**config.mk**
```make
export PLATFORM = ihp-sg13g2
export DESIGN_NAME = apb_i2c_protocol_monitor
export DESIGN_NICKNAME = d
export VERILOG_FILES = /design/src/rtl/apb_i2c_protocol_monitor.sv
export SDC_FILE = /design/constraint.sdc
export NUM_CORES = 1
export LEC_CHECK = 0
export BUFFER_PORTS_ARGS = -buffer_cell sg13g2_buf_2
export CORE_UTILIZATION = 55
export DETAILED_ROUTE_END_ITERATION = 10
export GPL_TIMING_DRIVEN = 0
export PLACE_DENSITY = 0.79
export SYNTH_ARGS = -nofsm -noshare
export SYNTH_HDL_FRONTEND = slang
export SYNTH_SLANG_ARGS = --single-unit
export TNS_END_PERCENT = 5
```
**constraint.sdc**
```tcl
create_clock -name pclk -period 2.25 [get_ports pclk]
set_input_delay 0.45 -clock pclk [delete_from_list [all_inputs] [get_ports pclk]]
set_output_delay 0.45 -clock pclk [all_outputs]
set_load 0.03 [all_outputs]
```
**src/rtl/apb_i2c_protocol_monitor.sv**
```systemverilog
// Passive APB slave-port and I2C-pad monitor: tracks APB phase order, latches sticky
// protocol violations, counts transfers/wait states and checks SDA/SCL drop after a disable write.
module apb_i2c_protocol_monitor #(
  parameter int ADDR_W    = 8,
  parameter int DATA_W    = 8,
  parameter int CTRL_ADDR = 4,
  parameter int EN_BIT    = 7,
  parameter int TIMEOUT   = 16,
  parameter int BUS_LAT   = 2,
  parameter int CNT_W     = 16
) (
  input  logic              pclk,
  input  logic              preset,
  input  logic              psel,
  input  logic              penable,
  input  logic              pwrite,
  input  logic [ADDR_W-1:0] paddr,
  input  logic [DATA_W-1:0] pwdata,
  input  logic              pready,
  input  logic              sda_io,
  input  logic              scl_io,
  input  logic              clr_i,
  output logic              err_setup_o,
  output logic              err_stable_o,
  output logic              err_timeout_o,
  output logic              err_bus_o,
  output logic [CNT_W-1:0]  xfer_cnt_o,
  output logic [CNT_W-1:0]  wait_cnt_o,
  output logic [1:0]        state_o
);

  // Handshake: a transfer completes in the first ACCESS-state cycle with pready=1;
  // every ACCESS-state cycle with pready=0 is one wait state.
  typedef enum logic [1:0] {
    ST_IDLE   = 2'd0,
    ST_SETUP  = 2'd1,
    ST_ACCESS = 2'd2
  } state_e;

  localparam int TW = $clog2(TIMEOUT + 1);
  localparam int BW = $clog2(BUS_LAT + 1);

  state_e              state_q, state_d;
  logic [ADDR_W-1:0]   cap_addr_q, cap_addr_d;
  logic                cap_write_q, cap_write_d;
  logic [DATA_W-1:0]   cap_data_q, cap_data_d;
  logic [TW-1:0]       wait_ctr_q, wait_ctr_d;
  logic [TW-1:0]       wait_inc;
  logic [BW-1:0]       win_q, win_d;
  logic                err_setup_q, err_setup_d;
  logic                err_stable_q, err_stable_d;
  logic                err_timeout_q, err_timeout_d;
  logic                err_bus_q, err_bus_d;
  logic [CNT_W-1:0]    xfer_cnt_q, xfer_cnt_d;
  logic [CNT_W-1:0]    wait_cnt_q, wait_cnt_d;

  logic setup_ev, stable_ev, timeout_ev, bus_ev, xfer_ev, wait_ev, arm_ev;
  logic ctrl_changed;

  assign wait_inc = wait_ctr_q + TW'(1);

  // Only write data is held stable for a write; read data lines are don't-care.
  assign ctrl_changed = ~psel
                      | (paddr  != cap_addr_q)
                      | (pwrite != cap_write_q)
                      | (cap_write_q & (pwdata != cap_data_q));

  always_comb begin
    state_d     = state_q;
    cap_addr_d  = cap_addr_q;
    cap_write_d = cap_write_q;
    cap_data_d  = cap_data_q;
    wait_ctr_d  = wait_ctr_q;
    setup_ev    = 1'b0;
    stable_ev   = 1'b0;
    timeout_ev  = 1'b0;
    xfer_ev     = 1'b0;
    wait_ev     = 1'b0;
    arm_ev      = 1'b0;
    case (state_q)
      ST_IDLE: begin
        if (psel && !penable) begin
          state_d     = ST_SETUP;
          cap_addr_d  = paddr;
          cap_write_d = pwrite;
          cap_data_d  = pwdata;
        end else if (psel && penable) begin
          setup_ev = 1'b1;
        end
      end
      ST_SETUP: begin
        if (psel && penable) begin
          state_d    = ST_ACCESS;
          wait_ctr_d = '0;
        end else begin
          setup_ev = 1'b1;
          state_d  = ST_IDLE;
        end
      end
      ST_ACCESS: begin
        if (pready) begin
          xfer_ev    = 1'b1;
          wait_ctr_d = '0;
          arm_ev     = cap_write_q && (cap_addr_q == ADDR_W'(CTRL_ADDR)) && !cap_data_q[EN_BIT];
          if (psel && !penable) begin
            state_d     = ST_SETUP;
            cap_addr_d  = paddr;
            cap_write_d = pwrite;
            cap_data_d  = pwdata;
          end else begin
            state_d = ST_IDLE;
          end
        end else begin
          wait_ev   = 1'b1;
          stable_ev = ctrl_changed;
          if (wait_inc == TW'(TIMEOUT)) begin
            timeout_ev = 1'b1;
            state_d    = ST_IDLE;
            wait_ctr_d = '0;
          end else begin
            wait_ctr_d = wait_inc;
          end
        end
      end
      default: state_d = ST_IDLE;
    endcase
  end

  // Window counts the remaining sample cycles; a re-arm restarts it from BUS_LAT.
  always_comb begin
    win_d  = win_q;
    bus_ev = 1'b0;
    if (arm_ev) begin
      win_d = BW'(BUS_LAT);
    end else if (win_q != '0) begin
      if (!sda_io && !scl_io) begin
        win_d = '0;
      end else if (win_q == BW'(1)) begin
        bus_ev = 1'b1;
        win_d  = '0;
      end else begin
        win_d = win_q - BW'(1);
      end
    end
  end

  // A new event in the clear cycle still registers.
  always_comb begin
    err_setup_d   = setup_ev   | (~clr_i & err_setup_q);
    err_stable_d  = stable_ev  | (~clr_i & err_stable_q);
    err_timeout_d = timeout_ev | (~clr_i & err_timeout_q);
    err_bus_d     = bus_ev     | (~clr_i & err_bus_q);

    xfer_cnt_d = xfer_cnt_q;
    if (clr_i) begin
      xfer_cnt_d = xfer_ev ? CNT_W'(1) : '0;
    end else if (xfer_ev && !(&xfer_cnt_q)) begin
      xfer_cnt_d = xfer_cnt_q + CNT_W'(1);
    end

    wait_cnt_d = wait_cnt_q;
    if (clr_i) begin
      wait_cnt_d = wait_ev ? CNT_W'(1) : '0;
    end else if (wait_ev && !(&wait_cnt_q)) begin
      wait_cnt_d = wait_cnt_q + CNT_W'(1);
    end
  end

  always_ff @(posedge pclk or posedge preset) begin
    if (preset) begin
      state_q       <= ST_IDLE;
      cap_addr_q    <= '0;
      cap_write_q   <= 1'b0;
      cap_data_q    <= '0;
      wait_ctr_q    <= '0;
      win_q         <= '0;
      err_setup_q   <= 1'b0;
      err_stable_q  <= 1'b0;
      err_timeout_q <= 1'b0;
      err_bus_q     <= 1'b0;
      xfer_cnt_q    <= '0;
      wait_cnt_q    <= '0;
    end else begin
      state_q       <= state_d;
      cap_addr_q    <= cap_addr_d;
      cap_write_q   <= cap_write_d;
      cap_data_q    <= cap_data_d;
      wait_ctr_q    <= wait_ctr_d;
      win_q         <= win_d;
      err_setup_q   <= err_setup_d;
      err_stable_q  <= err_stable_d;
      err_timeout_q <= err_timeout_d;
      err_bus_q     <= err_bus_d;
      xfer_cnt_q    <= xfer_cnt_d;
      wait_cnt_q    <= wait_cnt_d;
    end
  end

  assign err_setup_o   = err_setup_q;
  assign err_stable_o  = err_stable_q;
  assign err_timeout_o = err_timeout_q;
  assign err_bus_o     = err_bus_q;
  assign xfer_cnt_o    = xfer_cnt_q;
  assign wait_cnt_o    = wait_cnt_q;
  assign state_o       = state_q;

endmodule

```
==> Yosys cells after proc, flatten, opt, wreduce, memory -nomap -nowiden <==
Cells that the tools add are included.
{ "op_classes": {"add_sub_neg": 4, "multipliers": 0, "div_mod_pow": 0, "n_lt_le_gt_ge": 0, "n_eq_ne": 12, "shift": 0, "muxes": 48, "n_bitwise": 14, "reduce_logical": 25} }
{ "op_table": {"columns": ["operator", "n"], "rows": [
  ["$mux 16", 4],
  ["$add 16x1->16 const B", 2],
  ["$mux 8", 4],
  ["$pmux 8 s2", 2],
  ["$reduce_and 16->1", 2],
  ["$mux 1", 23],
  ["$mux 2", 8],
  ["$ne 8x8->1", 2],
  ["$mux 5", 3],
  ["$reduce_bool 2->1", 6],
  ["$pmux 5 s2", 1],
  ["$eq 8x3->1 const B", 1],
  ["$logic_and 1x1->1", 7],
  ["$or 1x1->1", 7],
  ["$logic_not 1->1", 6],
  ["$ne 2x2->1 const B", 3],
  ["$pmux 2 s3", 1],
  ["$reduce_and 2->1", 3],
  ["$add 5x1->5 const B", 1],
  ["$and 1x1->1", 5],
  ["$eq 5x5->1 const B", 1],
  ["$eq 2x1->1 const B", 2],
  ["$pmux 1 s2", 2],
  ["$ne 3x3->1 const B", 1],
  ["5 further kinds", 6]
]} }
{ "totals": {"register_bits": 62, "latch_bits": 0, "ramBits": 0, "mem_bits_ro": 0, "output_inout_bits": 38, "elab_cells": 115, "n_memories": 0} }

==> Depth between registers and ports, before layout <==
Gate-level depths: netlist of the first run.
{ "logic_depth": {"ltp_word": 7, "depth_mapped": 7, "ltp_nobuf": 5} }

==> Worst setup path after synthesis of the first run <==
No wires, ideal clock.
{ "synth_path": {"path_kind": "input-to-reg", "start": "input port pready", "end": "register xfer_cnt_q[13], in the netlist xfer_cnt_o[13]", "setup_time_ns": 0.122, "arrival_ns": 1.250, "t_required_ns": 2.128, "path_slack_ns": 0.878, "cell_stages": 5, "n_path_buf": 0, "cell_sequence": "nand2_1 > nor4_2 > and4_1 > mux2_1 > nor2_1"} }
{ "synth_between": {"elab_chain_cells": 4} }
{ "synth_lines": {"columns": ["item", "line", "text"], "rows": [
  ["start: declaration", "19", "input logic pready,"],
  ["$mux 1", "101", "if (pready) begin"],
  ["$mux 1", "80", "case (state_q)"],
  ["$logic_and 1x1->1", "157", "end else if (xfer_ev && !(&xfer_cnt_q)) begin"],
  ["$reduce_bool 2->1 (no source line)", null, null],
  ["end signal: assignment", "194", "xfer_cnt_q <= xfer_cnt_d;"],
  ["end: declaration", "54", "logic [CNT_W-1:0] xfer_cnt_q, xfer_cnt_d;"]
]} }
Every way passes these cells.
A chain may end at the register's enable or synchronous reset.

==> Worst setup path in the final report of the first run <==
{ "layout_path": {"start": "register state_q[1], in the netlist state_o[1]", "end": "register cap_addr_q[4]"} }
{ "layout_between": {"elab_chain_cells": 3, "word_cells_on_any_way": 6, "classes_between": "eq/ne (2); mux (1); reduce/logical (3)"} }
{ "layout_lines": {"columns": ["item", "line", "text"], "rows": [
  ["start: declaration", "43", "state_e state_q, state_d;"],
  ["start signal: assignment", "184", "state_q <= state_d;"],
  ["$eq 2x2->1 or $logic_not 2->1 (tied branches)", "80", null],
  ["$ne 2x2->1 (no source line) or $reduce_bool 2->1 (tied branches)", null, null],
  ["$reduce_and 2->1 (no source line)", null, null],
  ["end signal: assignment", "185", "cap_addr_q <= cap_addr_d;"],
  ["end: declaration", "44", "logic [ADDR_W-1:0] cap_addr_q, cap_addr_d;"]
]} }
Parallel ways exist; a longest one is shown, timed or not.

==> qor.txt, run 1 <==
max cap viols: 0
Yosys reg bits: 62
ratio of cells with drive above 1 in the final layout: 0.211
fmax: 0.547 GHz
port bufs: 62
FF-to-FF path depth: 10
setup bufs post-CTS: 0
CTS buffer count: 17
Max IR drop VDD: 3040 uV
Die W: 136 um
CP max FO: 8
Initial Util: 0.565
drt pass-1 iters: 4
later-pin clock latency in the skew report: 0.33 ns
Slew @ Worst Pin: 0.306 ns
Placer Congestion: 0.501
static leakage: 0.240 uW
htree depth: 4
Root Buffer: buf_4
P_sw: 416 uW
Rel. slew slack: 0.878
status: finished, violations left
first-pass GRT wire length: 16,400 um
Worst EP required: 2.46 ns
Routed WL: 10,200 um
unrepaired setup endpoints after global routing: false
Worst Setup Start Kind: flop
cell count after placement: 388
Synth area leaders: dfrbpq_1, mux2_1, xor2_1
post-synth cell types: 28
TNS Setup: 0 ns
nets: 432
Worst Hold Path Cells: 1
ant diodes: 0
min Tclk post-route: 1.83 ns
core area: 9860 um2
non-filler cells, final: 407
row count: 26
post-cts repair resize count: 0
area grow syn2layout: 19.7%
final hold vios: 0
Tot GR Track Use: 0.0812
Cell Int Power: 2200 uW
initial antenna violation count: 0
Design Power: 2620 uW
Synth top area share: 0.545
vias in the first global route: 2,584
fin. max-slew vios: 0
top_reg_cell synth: dfrbpq_1
Finish-stage setup viols: 0
Post-route DRC: 0
Hold Slack: 0.298 ns
Final ANT Viol Nets: 0
largest net degree at the start of global routing: 17
most common cell after layout, fill and taps aside: buf_2
post-synth design cell area: 5570 um2
CTS tree: built
die height: 136 um
via count: 2,472
die area: 18,400 um2
Comb power frac: 0.063
switching share of total power: 0.159
final worst-path cycle share: 0.812
most frequent cells in the layout: buf_2, dfrbpq_1, nor2_1
Hold WC Path Type: flop to flop
vias per std cell: 6.07
sequential share of power: 0.616
PwrDens: 392 nW/um2
WL per Instance: 25.1 um
register area share after synthesis: 0.545
critical path type: flop to flop
CTS hold repair buffers: 0
I/O pins: 63
HPWL Detailed: 7850 um
worst path arrival time: 2.04 ns
Mapped Nets: 333
failing checks: fanout limit
Synth Instances: 308
max-fanout violation count: 1
power share of the clock group: 0.320
skew final: 0.00222 ns
CP Capture Type: flop
initial detailed-routing violation count: 142
CTS sink cnt: 62
CTS max path bufs: 2
Ys Warns: 1
Reg clk slew, reported paths: 0.03 ns
area leader, netlist: dfrbpq_1
Mean Syn Cell Area: 18.1 um2
# Taps: 0
grt ovf: 0
==> cell usage after synthesis (9+ instances only) <==
cell      number
a21oi_1       17
and2_1         9
dfrbpq_1      62
inv_1         17
mux2_1        21
nand2_1       14
nand3_1       12
nand4_1        9
nor2_1        37
nor2b_1        9
nor3_1        17
o21ai_1       19
xnor2_1        9
xor2_1        21
==> flip-flops by register name (all words and copies together), names as in the netlist <==
| name | cells |
|---|---|
| cap_addr_q | 8 |
| cap_data_q | 8 |
| cap_write_q | 1 |
| err_bus_o | 1 |
| err_setup_o | 1 |
| err_stable_o | 1 |
| err_timeout_o | 1 |
| state_o | 2 |
| wait_cnt_o | 16 |
| wait_ctr_q | 5 |
| win_q | 2 |
| xfer_cnt_o | 16 |
==> metal layers <==
layer / global-route usage / vias up / routed length, um
Metal3: 0.117 / 76 / 4260
Metal1: - / 1310 / -
Metal4: 0.00435 / 0 / 465
Metal5: 0 / - / 0
Metal2: 0.216 / 1086 / 5480
==> final timing paths <==
| path | to | startpoint | slack [ns] |
|---|---|---|---|
| hold reg to reg | wait_ctr_q[4]$_DFFE_PP0P_ | wait_ctr_q[4]$_DFFE_PP0P_ | 0.30 |
| hold / removal | wait_ctr_q[4]$_DFFE_PP0P_ | wait_ctr_q[4]$_DFFE_PP0P_ | 0.30 |
| setup reg to reg | cap_addr_q[4]$_DFFE_PP0P_ | state_o[1]$_DFFE_PP0P_ | 0.42 |
| min in group asynchronous | xfer_cnt_o[6]$_DFFE_PP0P_ | preset | 0.48 |
| max in group asynchronous | xfer_cnt_o[12]$_DFFE_PP0P_ | preset | 1.22 |
| setup / recovery | cap_addr_q[4]$_DFFE_PP0P_ | state_o[1]$_DFFE_PP0P_ | 0.42 |
==> power by group through the flow <==
stage	sequential [uW]	clock, uW	combinational, uW
after detailed placement	1630	0	167
after global placement	1630	0	154
after floorplan	1630	0	107
final	1610	838	166
after CTS	1610	851	168
after global routing	1620	896	182
==> cell type report <==
cell class	count	area, um2
Timing Repair Buffer	80	693
Sequential cell	62	3040
Multi-Input combinational cell	220	2370
Fill cell	469	3190
Clock inverter	2	10.9
Inverter	17	92.5
Buffer	9	76.2
Clock buffer	17	392
==> through the flow <==
| step | cell area (um2) | util | worst slack, ns |
|---|---|---|---|
| 4_1_cts | 6670 | 0.676 | 0.418 |
| 6_report | 6670 | 0.676 | 0.423 |
| 3_3_place_gp | 6140 | 0.622 | 0.0726 |
| 2_1_floorplan | 5570 | - | 0.505 |
| 5_1_grt | 6670 | 0.676 | 0.265 |
| 3_5_place_dp | 6270 | 0.636 | 0.329 |
==> worst max-delay path, cell delays in order (launching register included) <==
cell and delay [ns]:
dfrbpq_1 0.23, nor2b_1 0.21, nand2b_1 0.09, buf_2 0.09
buf_1 0.14, nand3_1 0.07, buf_4 0.10, buf_1 0.20
buf_2 0.15, buf_1 0.22, mux2_1 0.21
==> cell families (layout without fill, tap and decap cells) <==
family	after synthesis	count (layout)	synth area share
AND/OR/NAND/NOR	130	130	0.213
multiplexers	21	21	0.0684
XOR/XNOR	30	30	0.0781
buffers and inverters	26	125	0.0303
AO/OA/AOI/OAI	39	39	0.0651
flip-flops	62	62	0.545
Power figures use the tool's default switching activity.
==> run 2: changes to the inputs <==
CORE_UTILIZATION = 50   (was 55)
PLACE_DENSITY = 0.76   (was 0.79)
clock period = 1.65 ns   (was 2.25 ns; I/O delays follow)
==> run 2 against run 1 <==
Against the previous run:
- the flow still finishes with violations (fanout limit)
- via count grew 0.16%
- maximum frequency rose by 21%
- die area rose by 7.4%
- register-to-register slack got worse by 0.28 ns
- wire length fell by 0.54%
- hold slack got worse by 0.099 ns
- highest routed layer unchanged
==> qor.txt, run 2 (synthesis gave the netlist of run 1 again) <==
status: finished, violations left (unchanged)
failing checks: fanout limit (unchanged)
max-fanout violation count: 1 (unchanged)
fin. max-slew vios: 0 (unchanged)
static leakage: 0.295 uW (was 0.240 uW)
Die W: 141 um (was 136 um)
CTS hold repair buffers: 0 (unchanged)
Metal3 wire length: 4390 um (was 4260 um)
switching share of total power: 0.158 (was 0.159)
max cap viols: 0 (unchanged)
Reg clk slew, reported paths: 0.03 ns (about the same)
WL per Instance: 25.0 um (was 25.1 um)
Routed WL: 10,100 um (was 10,200 um)
initial antenna violation count: 0 (unchanged)
CTS sink cnt: 62 (unchanged)
min Tclk post-route: 1.51 ns (was 1.83 ns)
sequential share of power: 0.617 (was 0.616)
skew final: 0.00318 ns (was 0.00222 ns)
via count: 2,476 (was 2,472)
power share of the clock group: 0.320 (about the same)
CP max FO: 8 (unchanged)
final worst-path cycle share: 0.915 (was 0.812)
post-place setup slack: -0.202 ns (was 0.329 ns)
grt ovf: 0 (unchanged)
setup bufs post-CTS: 0 (unchanged)
worst path arrival time: 1.72 ns (was 2.04 ns)
Finish-stage setup viols: 0 (unchanged)
Placer Congestion: 0.518 (was 0.501)
CTS max path bufs: 2 (unchanged)
HPWL Detailed: 7940 um (was 7850 um)
htree depth: 4 (unchanged)
I/O pins: 63 (unchanged)
final core utilization: 0.623 (was 0.676)
later-pin clock latency in the skew report: 0.34 ns (was 0.33 ns)
critical path type: flop to flop (unchanged)
initial detailed-routing violation count: 144 (was 142)
ant diodes: 0 (unchanged)
CTS tree: built (unchanged)
Post-route DRC: 0 (unchanged)
die area: 19,800 um2 (was 18,400 um2)
CP Capture Type: flop (unchanged)
cell count after placement: 387 (was 388)
Tot GR Track Use: 0.0747 (was 0.0812)
Cell Int Power: 3000 uW (was 2200 uW)
most common cell after layout, fill and taps aside: buf_2 (unchanged)
core area: 10,700 um2 (was 9860 um2)
drt pass-1 iters: 5 (was 4)
PwrDens: 534 nW/um2 (was 392 nW/um2)
Max IR drop VDD: 5770 uV (was 3040 uV)
row count: 27 (was 26)
ratio of cells with drive above 1 in the final layout: 0.222 (was 0.211)
number of fill cells in the layout: 531 (was 469)
# Taps: 0 (unchanged)
CTS buffer count: 17 (unchanged)
fmax: 0.663 GHz (was 0.547 GHz)
Root Buffer: buf_4 (unchanged)
port bufs: 62 (unchanged)
Initial Util: 0.520 (was 0.565)
final worst setup slack: 0.141 ns (was 0.423 ns)
Slew @ Worst Pin: 0.308 ns (was 0.306 ns)
die height: 141 um (was 136 um)
vias in the first global route: 2,499 (was 2,584)
most frequent cells in the layout: buf_2, dfrbpq_1, nor2_1 (unchanged)
Worst Setup Start Kind: flop (unchanged)
Worst EP required: 1.87 ns (was 2.46 ns)
Comb power frac: 0.064 (was 0.063)
Hold WC Path Type: primary input to flop (was flop to flop)
unrepaired setup endpoints after global routing: false (unchanged)
Rel. slew slack: 0.877 (was 0.878)
vias per std cell: 6.10 (was 6.07)
final hold vios: 0 (unchanged)
largest net degree at the start of global routing: 17 (unchanged)
P_sw: 562 uW (was 416 uW)
nets: 431 (was 432)
Final ANT Viol Nets: 0 (unchanged)
non-filler cells, final: 406 (was 407)
WL Metal2: 5390 um (was 5480 um)
first-pass GRT wire length: 16,100 um (was 16,400 um)
wire length on Metal4: 370 um (was 465 um)
area grow syn2layout: 19.9% (was 19.7%)
run 2: cell types whose count changed in the layout (fill, tap and decap cells not counted), sizes merged:
cell	change
buf	-1
run 2: worst paths after layout:
| check | startpoint | end | slack (ns) | depth (start not counted) |
|---|---|---|---|---|
| max in group asynchronous | preset | wait_cnt_o[12]$_DFFE_PP0P_ | 0.69 | 5 |
| min in group asynchronous | preset | xfer_cnt_o[6]$_DFFE_PP0P_ | 0.39 | 3 |
| hold reg to reg | wait_ctr_q[4]$_DFFE_PP0P_ | wait_ctr_q[4]$_DFFE_PP0P_ | 0.30 | 1 |
| setup reg to reg | state_o[1]$_DFFE_PP0P_ | cap_addr_q[4]$_DFFE_PP0P_ | 0.14 | 10 |
| hold / removal | pwdata[1] | cap_data_q[1]$_DFFE_PP0P_ | 0.20 | 2 |
| setup / recovery | state_o[1]$_DFFE_PP0P_ | cap_addr_q[4]$_DFFE_PP0P_ | 0.14 | 10 |
run 2: final cells by class:
class / instances / area, um2 / share of cell area
buffer: 9 / 76.2 / 0.0114
clock buffer: 17 / 392 / 0.0586
clock inverter: 2 / 10.9 / 0.00163
inverter: 17 / 92.5 / 0.0138
multi-input combinational: 220 / 2370 / 0.355
timing repair buffer: 79 / 702 / 0.105
sequential: 62 / 3040 / 0.455
run 2: repair_timing:
action / CTS / global route
pin swaps: 0 / 0
hold endpoints to repair: 0 / 0
endpoints found under the setup margin: 8 / 7
gates resized for setup: 3 / 3
run 2: power groups by stage:
stage | Clock (uW) | Combinational, uW | Sequential [uW]
4_1_cts | 1160 | 227 | 2200
3_5_place_dp | 0 | 225 | 2220
5_1_grt | 1240 | 249 | 2210
3_3_place_gp | 0 | 211 | 2220
2_1_floorplan | 0 | 146 | 2220
6_report | 1140 | 227 | 2200
run 2: worst max-delay path, cell delays in order (launching register included):
cell	delay, ns
dfrbpq_1	0.23
nor2b_2	0.17
nand2b_1	0.08
buf_2	0.09
buf_2	0.11
nand3_1	0.07
buf_4	0.10
buf_4	0.12
buf_2	0.11
buf_4	0.13
mux2_1	0.17
run 2: per-stage QoR:
| step | hold slack (ns) | total power (uW) | cell area, um2 | setup TNS [ns] |
|---|---|---|---|---|
| 2_1_floorplan | 0.268 | 2360 | 5570 | 0 |
| 5_1_grt | 0.174 | 3690 | 6680 | 0 |
| 6_report | 0.199 | 3570 | 6680 | 0 |
| 3_3_place_gp | 0.280 | 2430 | 6140 | -25.22 |
| 3_5_place_dp | 0.295 | 2440 | 6260 | -1.39 |
| 4_1_cts | 0.185 | 3590 | 6670 | 0 |
run 2: metal layers:
layer | part of all wire | global-route usage | vias to the layer above
Metal1 | - | - | 1306
Metal2 | 0.53 | 0.198 | 1100
Metal3 | 0.43 | 0.111 | 70
Metal4 | 0.036 | 0 | 0
Metal5 | 0 | 0 | -
